$ cat config.mk
export PLATFORM = asap7
export DESIGN_NAME = apb_uart_sched
export DESIGN_NICKNAME = d
export VERILOG_FILES = /design/src/rtl/apb_uart_sched.sv
export SDC_FILE = /design/constraint.sdc
export NUM_CORES = 1
export LEC_CHECK = 0
export BUFFER_PORTS_ARGS = -buffer_cell BUFx2_ASAP7_75t_R
export CELL_PAD_IN_SITES_DETAIL_PLACEMENT = 0
export CELL_PAD_IN_SITES_GLOBAL_PLACEMENT = 1
export CORE_MARGIN = 3
export CORE_UTILIZATION = 40
export CORNER = WC
export CTS_BUF_LIST = BUFx4_ASAP7_75t_R BUFx8_ASAP7_75t_R
export DETAILED_ROUTE_END_ITERATION = 16
export HOLD_SLACK_MARGIN = 15.0
export PLACE_DENSITY = 0.85
export SYNTH_ARGS = -nofsm -noshare
export SYNTH_HDL_FRONTEND = slang
export SYNTH_SLANG_ARGS = --single-unit
$ cat constraint.sdc
# times in ps, capacitances in fF
create_clock -name clk -period 530 [get_ports clk]
set_clock_uncertainty 20 [all_clocks]
set_input_delay 106 -clock clk [delete_from_list [all_inputs] [get_ports clk]]
set_output_delay 106 -clock clk [all_outputs]
set_load 0.5 [all_outputs]
$ cat src/rtl/apb_uart_sched.sv
// Round-robin byte scheduler driving a UART through APB register writes.
// Configures the UART once after reset, then serves two requesters.
module apb_uart_sched #(
  parameter logic [1:0]  CFG_BAUD   = 2'b10,
  parameter logic [1:0]  CFG_PARITY = 2'b01,
  parameter logic [15:0] TIMEOUT    = 16'd4095
) (
  input  logic        clk,
  input  logic        reset,
  input  logic [1:0]  req,
  input  logic [7:0]  req_data0,
  input  logic [7:0]  req_data1,
  input  logic        apb_ready,
  input  logic        apb_error,
  input  logic        uart_tx_done,
  output logic        apb_en,
  output logic [1:0]  apb_sel,
  output logic [4:0]  apb_addr,
  output logic        apb_write,
  output logic [31:0] apb_wdata,
  output logic [1:0]  gnt,
  output logic        busy,
  output logic        err
);

  typedef enum logic [2:0] {
    CFG, IDLE, WR_DATA, WR_SEND, WAIT_DONE, ACK, ERR
  } state_t;

  state_t      state, state_n;
  logic [15:0] cnt;
  logic        last;
  logic        idx;
  logic [7:0]  data;
  logic        pick;
  logic        tmo_hit;

  // On contention the requester not served last wins.
  always_comb begin
    if (req == 2'b11) pick = ~last;
    else              pick = req[1];
  end

  assign tmo_hit = ({1'b0, cnt} + 17'd1) >= {1'b0, TIMEOUT};

  always_ff @(posedge clk) begin
    if (reset) begin
      state <= CFG;
      cnt   <= '0;
      last  <= 1'b1;
      idx   <= 1'b0;
      data  <= '0;
      err   <= 1'b0;
    end else begin
      state <= state_n;
      if (state == IDLE && req != 2'b00) begin
        idx  <= pick;
        data <= pick ? req_data1 : req_data0;
      end
      if (state == WAIT_DONE) cnt <= cnt + 16'd1;
      else                    cnt <= '0;
      if (state_n == ACK) last <= idx;
      if (state_n == ERR) err  <= 1'b1;
    end
  end

  always_comb begin
    state_n = state;
    unique case (state)
      CFG: begin
        if (apb_ready) state_n = apb_error ? ERR : IDLE;
      end
      IDLE: begin
        if (req != 2'b00) state_n = WR_DATA;
      end
      WR_DATA: begin
        if (apb_ready) state_n = apb_error ? ERR : WR_SEND;
      end
      WR_SEND: begin
        if (apb_ready) state_n = apb_error ? ERR : WAIT_DONE;
      end
      WAIT_DONE: begin
        if (uart_tx_done) state_n = ACK;
        else if (tmo_hit) state_n = ERR;
      end
      ACK:     state_n = IDLE;
      ERR:     state_n = IDLE;
      default: state_n = CFG;
    endcase
  end

  always_comb begin
    apb_en    = 1'b0;
    apb_sel   = 2'b00;
    apb_write = 1'b0;
    apb_addr  = 5'h00;
    apb_wdata = 32'h0;
    gnt       = 2'b00;
    busy      = (state != IDLE);
    unique case (state)
      CFG: begin
        apb_en    = 1'b1;
        apb_sel   = 2'b01;
        apb_write = 1'b1;
        apb_addr  = 5'h00;
        apb_wdata = {26'b0, CFG_PARITY, CFG_BAUD, 2'b00};
      end
      WR_DATA: begin
        apb_en    = 1'b1;
        apb_sel   = 2'b01;
        apb_write = 1'b1;
        apb_addr  = 5'h04;
        apb_wdata = {24'b0, data};
      end
      WR_SEND: begin
        apb_en    = 1'b1;
        apb_sel   = 2'b01;
        apb_write = 1'b1;
        apb_addr  = 5'h08;
        apb_wdata = 32'h1;
      end
      ACK:     gnt = idx ? 2'b10 : 2'b01;
      default: ;
    endcase
  end

endmodule

==> flow_summary.json, run 1 <==
{
  "min_period_ps": 500,
  "dr.pass1.iters": 3,
  "synth_warnings": 1,
  "r2r_cells": 5,
  "synth_area_leaders": "DFFHQNx1 33%, BUFx2 12%, AND2x2 6.2%",
  "synth_cells": 232,
  "wirelength_m2_um": 233,
  "viasPerCell": 5.88,
  "drt.antenna.violating_nets": 0,
  "hold_viol": 0,
  "start_util": 0.421,
  "startpoint_type": "flop",
  "dp_hpwl_um": 502,
  "overflow": 0,
  "min_to": "state[1]",
  "gp_congestion": 0.546,
  "cap_violations": 0,
  "yosysTopAreaCell": "DFFHQNx1",
  "ir_drop_mv": 1.25,
  "drv_slew": 0,
  "routedWlPerCell_um": 1.89,
  "crit_slowest_cell": "DFFHQNx2",
  "critPathTopFamily": "flip-flops",
  "endpoint_kind": "output pin",
  "rsz0062_at_grt": "no",
  "ctsResizeCount": 0,
  "timing.rr.end": "cnt[15]",
  "die_h_um": 14.2,
  "worstPathRequired_ps": 404,
  "holdWs_ps": 28.2,
  "grt_pass1_vias": 1782,
  "cts_root_buffer": "BUFx4",
  "hp-start": "reset",
  "core_region_area_um2": 63.8,
  "synth_cell_types": 32,
  "hold_path_depth": 2,
  "grt_pass1_wl_um": 910,
  "path_clk_slew_ps": 29,
  "drt_iter0_markers": 57,
  "status": "complete, no violations",
  "cp_num_buf_inv": 1,
  "vias": 1899,
  "synth_async_sr_flop_share": 0,
  "htree_num_levels": 2,
  "ctsHoldBuffers": 0,
  "m4_length_um": 81,
  "post-route-util": 0.477,
  "slew_headroom": 0.625,
  "crit_arrival_ps": 374,
  "numCtsBuffers": 5,
  "clkLatencyLatePin_ps": 77,
  "diodes": 0,
  "grt_max_degree": 17,
  "r2r_start": "cnt[3]",
  "nNetsFinal": 287,
  "die_w_um": 14.2,
  "syn_to_final_growth_pct": 13.2,
  "fin_tns_setup_ps": 0,
  "hp-class": "in2reg",
  "clockBufferDepth": 2,
  "synth_area_um2": 26.9,
  "crit_type": "reg2out",
  "pin_count": 68,
  "drc": 0,
  "r2r_slack_ps": 46,
  "dieArea_um2": 202,
  "rows": 29,
  "worstPathMaxFanout": 13,
  "cts_setup_buffers": 0,
  "dr_wl_m3_um": 244,
  "cts_tree": "done",
  "p_leak_nw": 374,
  "slowest_delay_ps": 133,
  "numPortBuffers": 39,
  "path_cells": "NAND2x2 -> OR2x2 -> NOR2x1 -> BUFx2",
  "period_share": 0.944,
  "fillers": 377,
  "synth-main-ff-cell": "DFFHQNx1",
  "synth_seq_area_share": 0.325,
  "drive_above_1_share": 0.449,
  "yosys-top-cells-count": "46 x BUFx2, 30 x DFFHQNx1, 19 x AND2x2, 18 x NAND2x1, 14 x OA211x2",
  "worstMarginPinSlew_ps": 120,
  "grt_use_total": 0.0359,
  "finalSetupViolations": 0,
  "powerDensity_nw_per_um2": 4240,
  "synth_top_cell_area_share": 0.325,
  "ys_ff_latch": 30,
  "post-synth-top-count-cell": "BUFx2",
  "syn_area_per_cell_um2": 0.116,
  "drt_wl_total_um": 609,
  "numClockSinks": 30,
  "max_freq_mhz": 2000
}
## flip-flops by register name (all words and copies together), names as in the netlist
register  count
cnt          16
data          8
err           1
idx           1
last          1
state         3
## metrics by stage
step	power, mW	setup WS [ps]	std cells	cell area, um^2
CTS	0.129	0.828	323	30.4
global route	0.134	15.6	323	30.4
finish	0.129	29.9	323	30.4
global placement	0.0919	49.1	315	29.5
detailed placement	0.0919	45.1	315	29.5
floorplan	0.0886	65.3	259	28.1
## cell usage in the layout, fill, tap and decap left out, types with 7 or more instances in the layout
cell type  instances
BUFx2             47
OA211x2           14
NAND2x1           17
DFFHQNx1          29
INVx1             13
OA21x2             7
TIELOx1           28
AND2x2            19
AND3x1            10
OR3x1              7
NOR2x1             8
AO21x1            11
## worst max path at each step
stage                  start      endpoint  slack [ps]  cells past startpoint
floorplan             cnt[0]       cnt[15]          65                      6
global placement      cnt[3]       cnt[15]          49                      5
detailed placement    cnt[3]       cnt[15]          45                      5
CTS                 state[2]  apb_wdata[6]         0.8                      4
global route        state[1]        gnt[1]          16                      4
finish              state[2]  apb_wdata[6]          30                      4
## power breakdown
part,internal (mW),leakage (nW),switching (mW)
combinational,0.0156,282,0.0136
clock,0.0212,13.9,0.0176
sequential,0.0571,78.2,0.00345
total,0.0939,374,0.0346
## routing by layer
layer | vias up | track usage | part of all wire
M1 | 783 | - | -
M2 | 957 | 0.0727 | 0.38
M3 | 112 | 0.0625 | 0.40
M4 | 45 | 0.0242 | 0.13
M5 | 2 | 0.0178 | 0.082
M6 | 0 | 0 | 0
M7 | - | 0 | 0
## cell families after synthesis
group                     share of synthesized area
DFF                                           0.325
AOI/OAI and AO/OA                             0.165
xor gates and xnor gates                     0.0238
other                                       0.00163
and+or+nand+nor                               0.322
buffers and inverters                         0.162
## final cells by class
cell class              instances  area (um^2)  share of cell area
tie cells                      28         1.22              0.0402
repair buffers                 47         3.43               0.113
inverters                      15        0.685              0.0225
flip-flops and latches         30         8.76               0.288
multi-input cells             137         13.8               0.454
clock inverters                 1       0.0583             0.00192
clock buffers                   7        0.787              0.0259
well taps                      58         1.69              0.0556
Note: power is estimated with default switching activity, not from simulation.
==> run 2, diff against run 1 <==
--- a/config.mk
+++ b/config.mk
@@ -8,2 +8,3 @@
 export BUFFER_PORTS_ARGS = -buffer_cell BUFx2_ASAP7_75t_R
+export CAP_MARGIN = 20
 export CELL_PAD_IN_SITES_DETAIL_PLACEMENT = 0
--- a/constraint.sdc
+++ b/constraint.sdc
@@ -5,2 +5,2 @@
 set_output_delay 106 -clock clk [all_outputs]
-set_load 0.5 [all_outputs]
+set_load 1 [all_outputs]
==> run 2 against run 1 <==
  * Core utilization unchanged
  * Die area stayed put
  * Sequential cell count is the same
  * Global-route usage is essentially flat
  * Power increased by 0.57%
  * First-iteration DRC count decreased by 51%
  * Combinational power is 4% higher
  * Clock power down 1%
  * Setup slack worse by 2.6 ps
==> flow_summary.json, run 2 (synthesis gave the netlist of run 1 again) <==
{
  "grt_pass1_vias": 1792,
  "numClockSinks": 30,
  "cp.depth": 4,
  "cp_num_buf_inv": 1,
  "cap_violations": 0,
  "core_region_area_um2": 63.8,
  "hold_viol": 0,
  "dieArea_um2": 202,
  "drt.antenna.violating_nets": 0,
  "routedWlPerCell_um": 1.89,
  "worstPathRequired_ps": 404,
  "crit_start": "state[2]",
  "startpoint_type": "flop",
  "nNetsFinal": 287,
  "die_h_um": 14.2,
  "diodes": 0,
  "crit_type": "reg2out",
  "grt_pass1_wl_um": 901,
  "status": "complete, no violations",
  "overflow": 0,
  "htree_num_levels": 2,
  "worstMarginPinSlew_ps": 120,
  "period_share": 0.948,
  "hp-start": "reset",
  "r2r_cells": 5,
  "cts_root_buffer": "BUFx4",
  "ir_drop_mv": 1.28,
  "syn_to_final_growth_pct": 13.2,
  "largest_register_ffs": 16,
  "drive_above_1_share": 0.449,
  "max_freq_mhz": 1990,
  "dp_hpwl_um": 506,
  "grt_max_degree": 17,
  "reg_top3": "cnt (16), data (8), state (3)",
  "final_cell_mix": "47 x BUFx2, 29 x DFFHQNx1, 28 x TIELOx1",
  "ctsHoldBuffers": 0,
  "cts_tree": "done",
  "p_leak_nw": 374,
  "clockBufferDepth": 2,
  "post-route-util": 0.477,
  "grt_use_total": 0.0356,
  "gp_congestion": 0.546,
  "numCtsBuffers": 5,
  "power_frac_seq": 0.468,
  "drt_iter0_markers": 28,
  "drv_slew": 0,
  "endpoint_kind": "output pin",
  "die_w_um": 14.2,
  "crit_arrival_ps": 377,
  "fin_tns_setup_ps": 0,
  "internal-power_mw": 0.0940,
  "path_cells": "NAND2x2 -> OR2x2 -> NOR2x1 -> BUFx2",
  "start_util": 0.421,
  "power.total_mw": 0.130,
  "rows": 29,
  "clockPowerShare": 0.295,
  "vias": 1858,
  "rsz0062_at_grt": "no",
  "hold_path_depth": 2,
  "p_comb_frac": 0.237,
  "crit_slowest_cell": "DFFHQNx2",
  "viasPerCell": 5.75,
  "numPortBuffers": 39,
  "p_sw_frac": 0.273,
  "power.switching_mw": 0.0353,
  "r2r_start": "cnt[3]",
  "dr.pass1.iters": 2,
  "drc": 0,
  "path_clk_slew_ps": 29,
  "final_common_cell": "BUFx2",
  "clkLatencyLatePin_ps": 76,
  "critPathTopFamily": "flip-flops",
  "slowest_delay_ps": 133,
  "hp-class": "in2reg",
  "drt_wl_total_um": 609,
  "pin_count": 68,
  "powerDensity_nw_per_um2": 4260,
  "top_register": "cnt",
  "worstPathMaxFanout": 13,
  "finalSetupViolations": 0,
  "slew_headroom": 0.625,
  "min_period_ps": 503
}
[run 2: cell counts in the layout (fill, tap and decap cells not counted)]
No cell type changed its count.
[run 2: final cells by class]
class	count	area, um^2
fillers	358	33.4
multi-input cells	137	13.8
flip-flops and latches	30	8.76
repair buffers	47	3.43
well taps	58	1.69
tie cells	28	1.22
clock buffers	7	0.787
inverters	15	0.685
clock inverters	1	0.0583
[run 2: what timing repair did]
item | CTS | global route
resized for setup | 1 | 1
setup buffers | 0 | 0
endpoints found under the setup margin | 5 | 6
[run 2: metal layers]
layer / track usage / up-vias / wire (um) / part of all wire
M7: 0 / - / 0 / 0
M2: 0.0731 / 917 / 230 / 0.38
M5: 0.0172 / 2 / 51 / 0.084
M4: 0.0236 / 46 / 84 / 0.14
M6: 0 / 0 / 0 / 0
M1: - / 783 / - / -
M3: 0.0619 / 110 / 243 / 0.40
[run 2: through the flow]
step	hold slack, ps	cell area [um^2]	cells	worst slack (ps)
after floorplan	77.3	28.1	259	65.3
after global placement	82.0	29.5	315	49.2
after detailed placement	82.1	29.5	315	45.0
after CTS	28.5	30.4	323	9.40
after global routing	26.4	30.4	323	11.0
final	28.9	30.4	323	27.3
[run 2: path summary, 6_finish.rpt]
check            endpoint  slack (ps)
max          apb_wdata[6]          27
min              state[1]          29
max reg2reg       cnt[15]          47
min reg2reg        cnt[6]          84
[run 2: power groups by stage]
stage	Sequential [mW]	Clock, mW	Combinational, mW
final	0.0607	0.0383	0.0307
after global placement	0.0625	0	0.0306
after CTS	0.0605	0.0391	0.0308
after floorplan	0.0610	0	0.0289
after global routing	0.0609	0.0409	0.0331
after detailed placement	0.0625	0	0.0307
==> run 3, diff against run 2 <==
CORE_ASPECT_RATIO = 0.5   (was default)
CTS_CLUSTER_DIAMETER = 20   (was default)
==> run 3 against run 2 <==
  * Register-to-register slack improved by 26 ps
  * Hold slack about the same
  * Fmax grew 0.25%
  * Sequential power about the same
  * Die area up 3.0%
==> flow_summary.json, run 3 (synthesis gave the netlist of run 1 again) <==
{
  "rsz0062_at_grt": "no",
  "crit_arrival_ps": 375,
  "diodes": 0,
  "finalSetupViolations": 0,
  "clkLatencyLatePin_ps": 77,
  "dieArea_um2": 208,
  "cts_root_buffer": "BUFx4",
  "r2r_cells": 6,
  "slew_headroom": 0.454,
  "slowest_delay_ps": 133,
  "nNetsFinal": 285,
  "endpoint_kind": "output pin",
  "rows": 20,
  "dp.cells": 295,
  "hp-class": "in2reg",
  "timing.rr.end": "err",
  "drt.antenna.violating_nets": 0,
  "drive_above_1_share": 0.445,
  "crit_start": "state[2]",
  "numCtsBuffers": 5,
  "min_period_ps": 501,
  "power.total_mw": 0.130,
  "pin_count": 68,
  "dr.pass1.iters": 4,
  "p_leak_nw": 371,
  "worstPathMaxFanout": 13,
  "clockBufferDepth": 2,
  "worstPathRequired_ps": 404,
  "path_cells": "NAND2x2 -> OR2x2 -> NOR2x1 -> BUFx2",
  "start_util": 0.431,
  "numClockSinks": 30,
  "drv_slew": 0,
  "fillers": 329,
  "period_share": 0.946,
  "syn_to_final_growth_pct": 10.7,
  "routedWlPerCell_um": 2.06,
  "drc": 0,
  "core_region_area_um2": 62.4,
  "grt_pass1_wl_um": 933,
  "overflow": 0,
  "grt_use_total": 0.0358,
  "reg_top3": "cnt (16), data (8), state (3)",
  "gp_congestion": 0.511,
  "fin_ws_ps": 28.6,
  "die_h_um": 11.8,
  "max_freq_mhz": 1990,
  "viasPerCell": 6.26,
  "fin_cells": 303,
  "largest_register_ffs": 16,
  "ir_drop_mv": 1.33,
  "drt_wl_total_um": 623,
  "numPortBuffers": 39,
  "r2r_slack_ps": 73,
  "crit_type": "reg2out",
  "cap_violations": 0,
  "fin_tns_setup_ps": 0,
  "grt_pass1_vias": 1820,
  "path_clk_slew_ps": 30,
  "drt_iter0_markers": 57,
  "grt_max_degree": 17,
  "crit_slowest_cell": "DFFHQNx2",
  "post-place-ws_ps": 75.4,
  "worstSetupEndpoint": "apb_wdata[1]",
  "die_w_um": 17.6,
  "r2r_start": "cnt[2]",
  "vias": 1896,
  "top_register": "cnt",
  "powerDensity_nw_per_um2": 4380,
  "worstMarginPinSlew_ps": 175,
  "startpoint_type": "flop",
  "dp_hpwl_um": 512,
  "status": "complete, no violations",
  "final_common_cell": "BUFx2",
  "final_cell_mix": "45 x BUFx2, 29 x DFFHQNx1, 28 x TIELOx1",
  "htree_num_levels": 2,
  "hold_viol": 0,
  "cts_tree": "done"
}
## run 3: cell type report
type,count,area (um^2),share of cell area
repair buffers,45,3.28,0.110
well taps,40,1.17,0.0392
clock inverters,1,0.0583,0.00196
tie cells,28,1.22,0.0411
multi-input cells,137,13.8,0.464
inverters,15,0.685,0.0230
flip-flops and latches,30,8.76,0.294
clock buffers,7,0.787,0.0264
## run 3: repair_timing
item	in CTS	in global routing
cloned	0	0
endpoints found under the hold margin	0	0
pin swaps	0	0
gates resized for setup	1	1
hold buffers	0	0
endpoints found under the setup margin	5	5
setup buffers	0	0
## run 3: critical path, delay by kind of cell, from the launching register on
| kind | cells | cell delay, ps |
|---|---|---|
| and+or+nand+nor | 3 | 128 |
| buffers and inverters | 1 | 34 |
| DFF | 1 | 133 |
## run 3: through the flow
step           hold WS [ps]  utilization  instance area [um^2]
5_1_grt                28.6        0.477                  29.8
4_1_cts                28.0        0.476                  29.7
3_3_place_gp           83.5        0.462                  28.9
3_5_place_dp           84.2        0.462                  28.9
2_1_floorplan          77.3            -                  28.1
6_report               28.9        0.477                  29.8
## run 3: worst min-delay path by stage
stage,from,end,slack [ps],depth (start not counted)
detailed placement,cnt[4],cnt[4],84,2
global placement,cnt[4],cnt[4],83,2
finish,reset,state[1],29,2
floorplan,reset,state[1],77,1
global route,reset,state[1],29,2
CTS,reset,state[1],28,2
## run 3: where the power goes
group	switching, mW	total [mW]	internal, mW
combinational	0.0152	0.0309	0.0154
sequential	0.00323	0.0604	0.0571
clock	0.0179	0.0391	0.0212
total	0.0363	0.130	0.0937
## run 3: metal layers
| metal | GRT usage | wire (um) | up-vias |
|---|---|---|---|
| M1 | - | - | 779 |
| M4 | 0.0318 | 121 | 34 |
| M7 | 0 | 0 | - |
| M3 | 0.0557 | 227 | 129 |
| M2 | 0.0711 | 224 | 954 |
| M5 | 0.0210 | 49 | 0 |
| M6 | 0 | 0 | 0 |
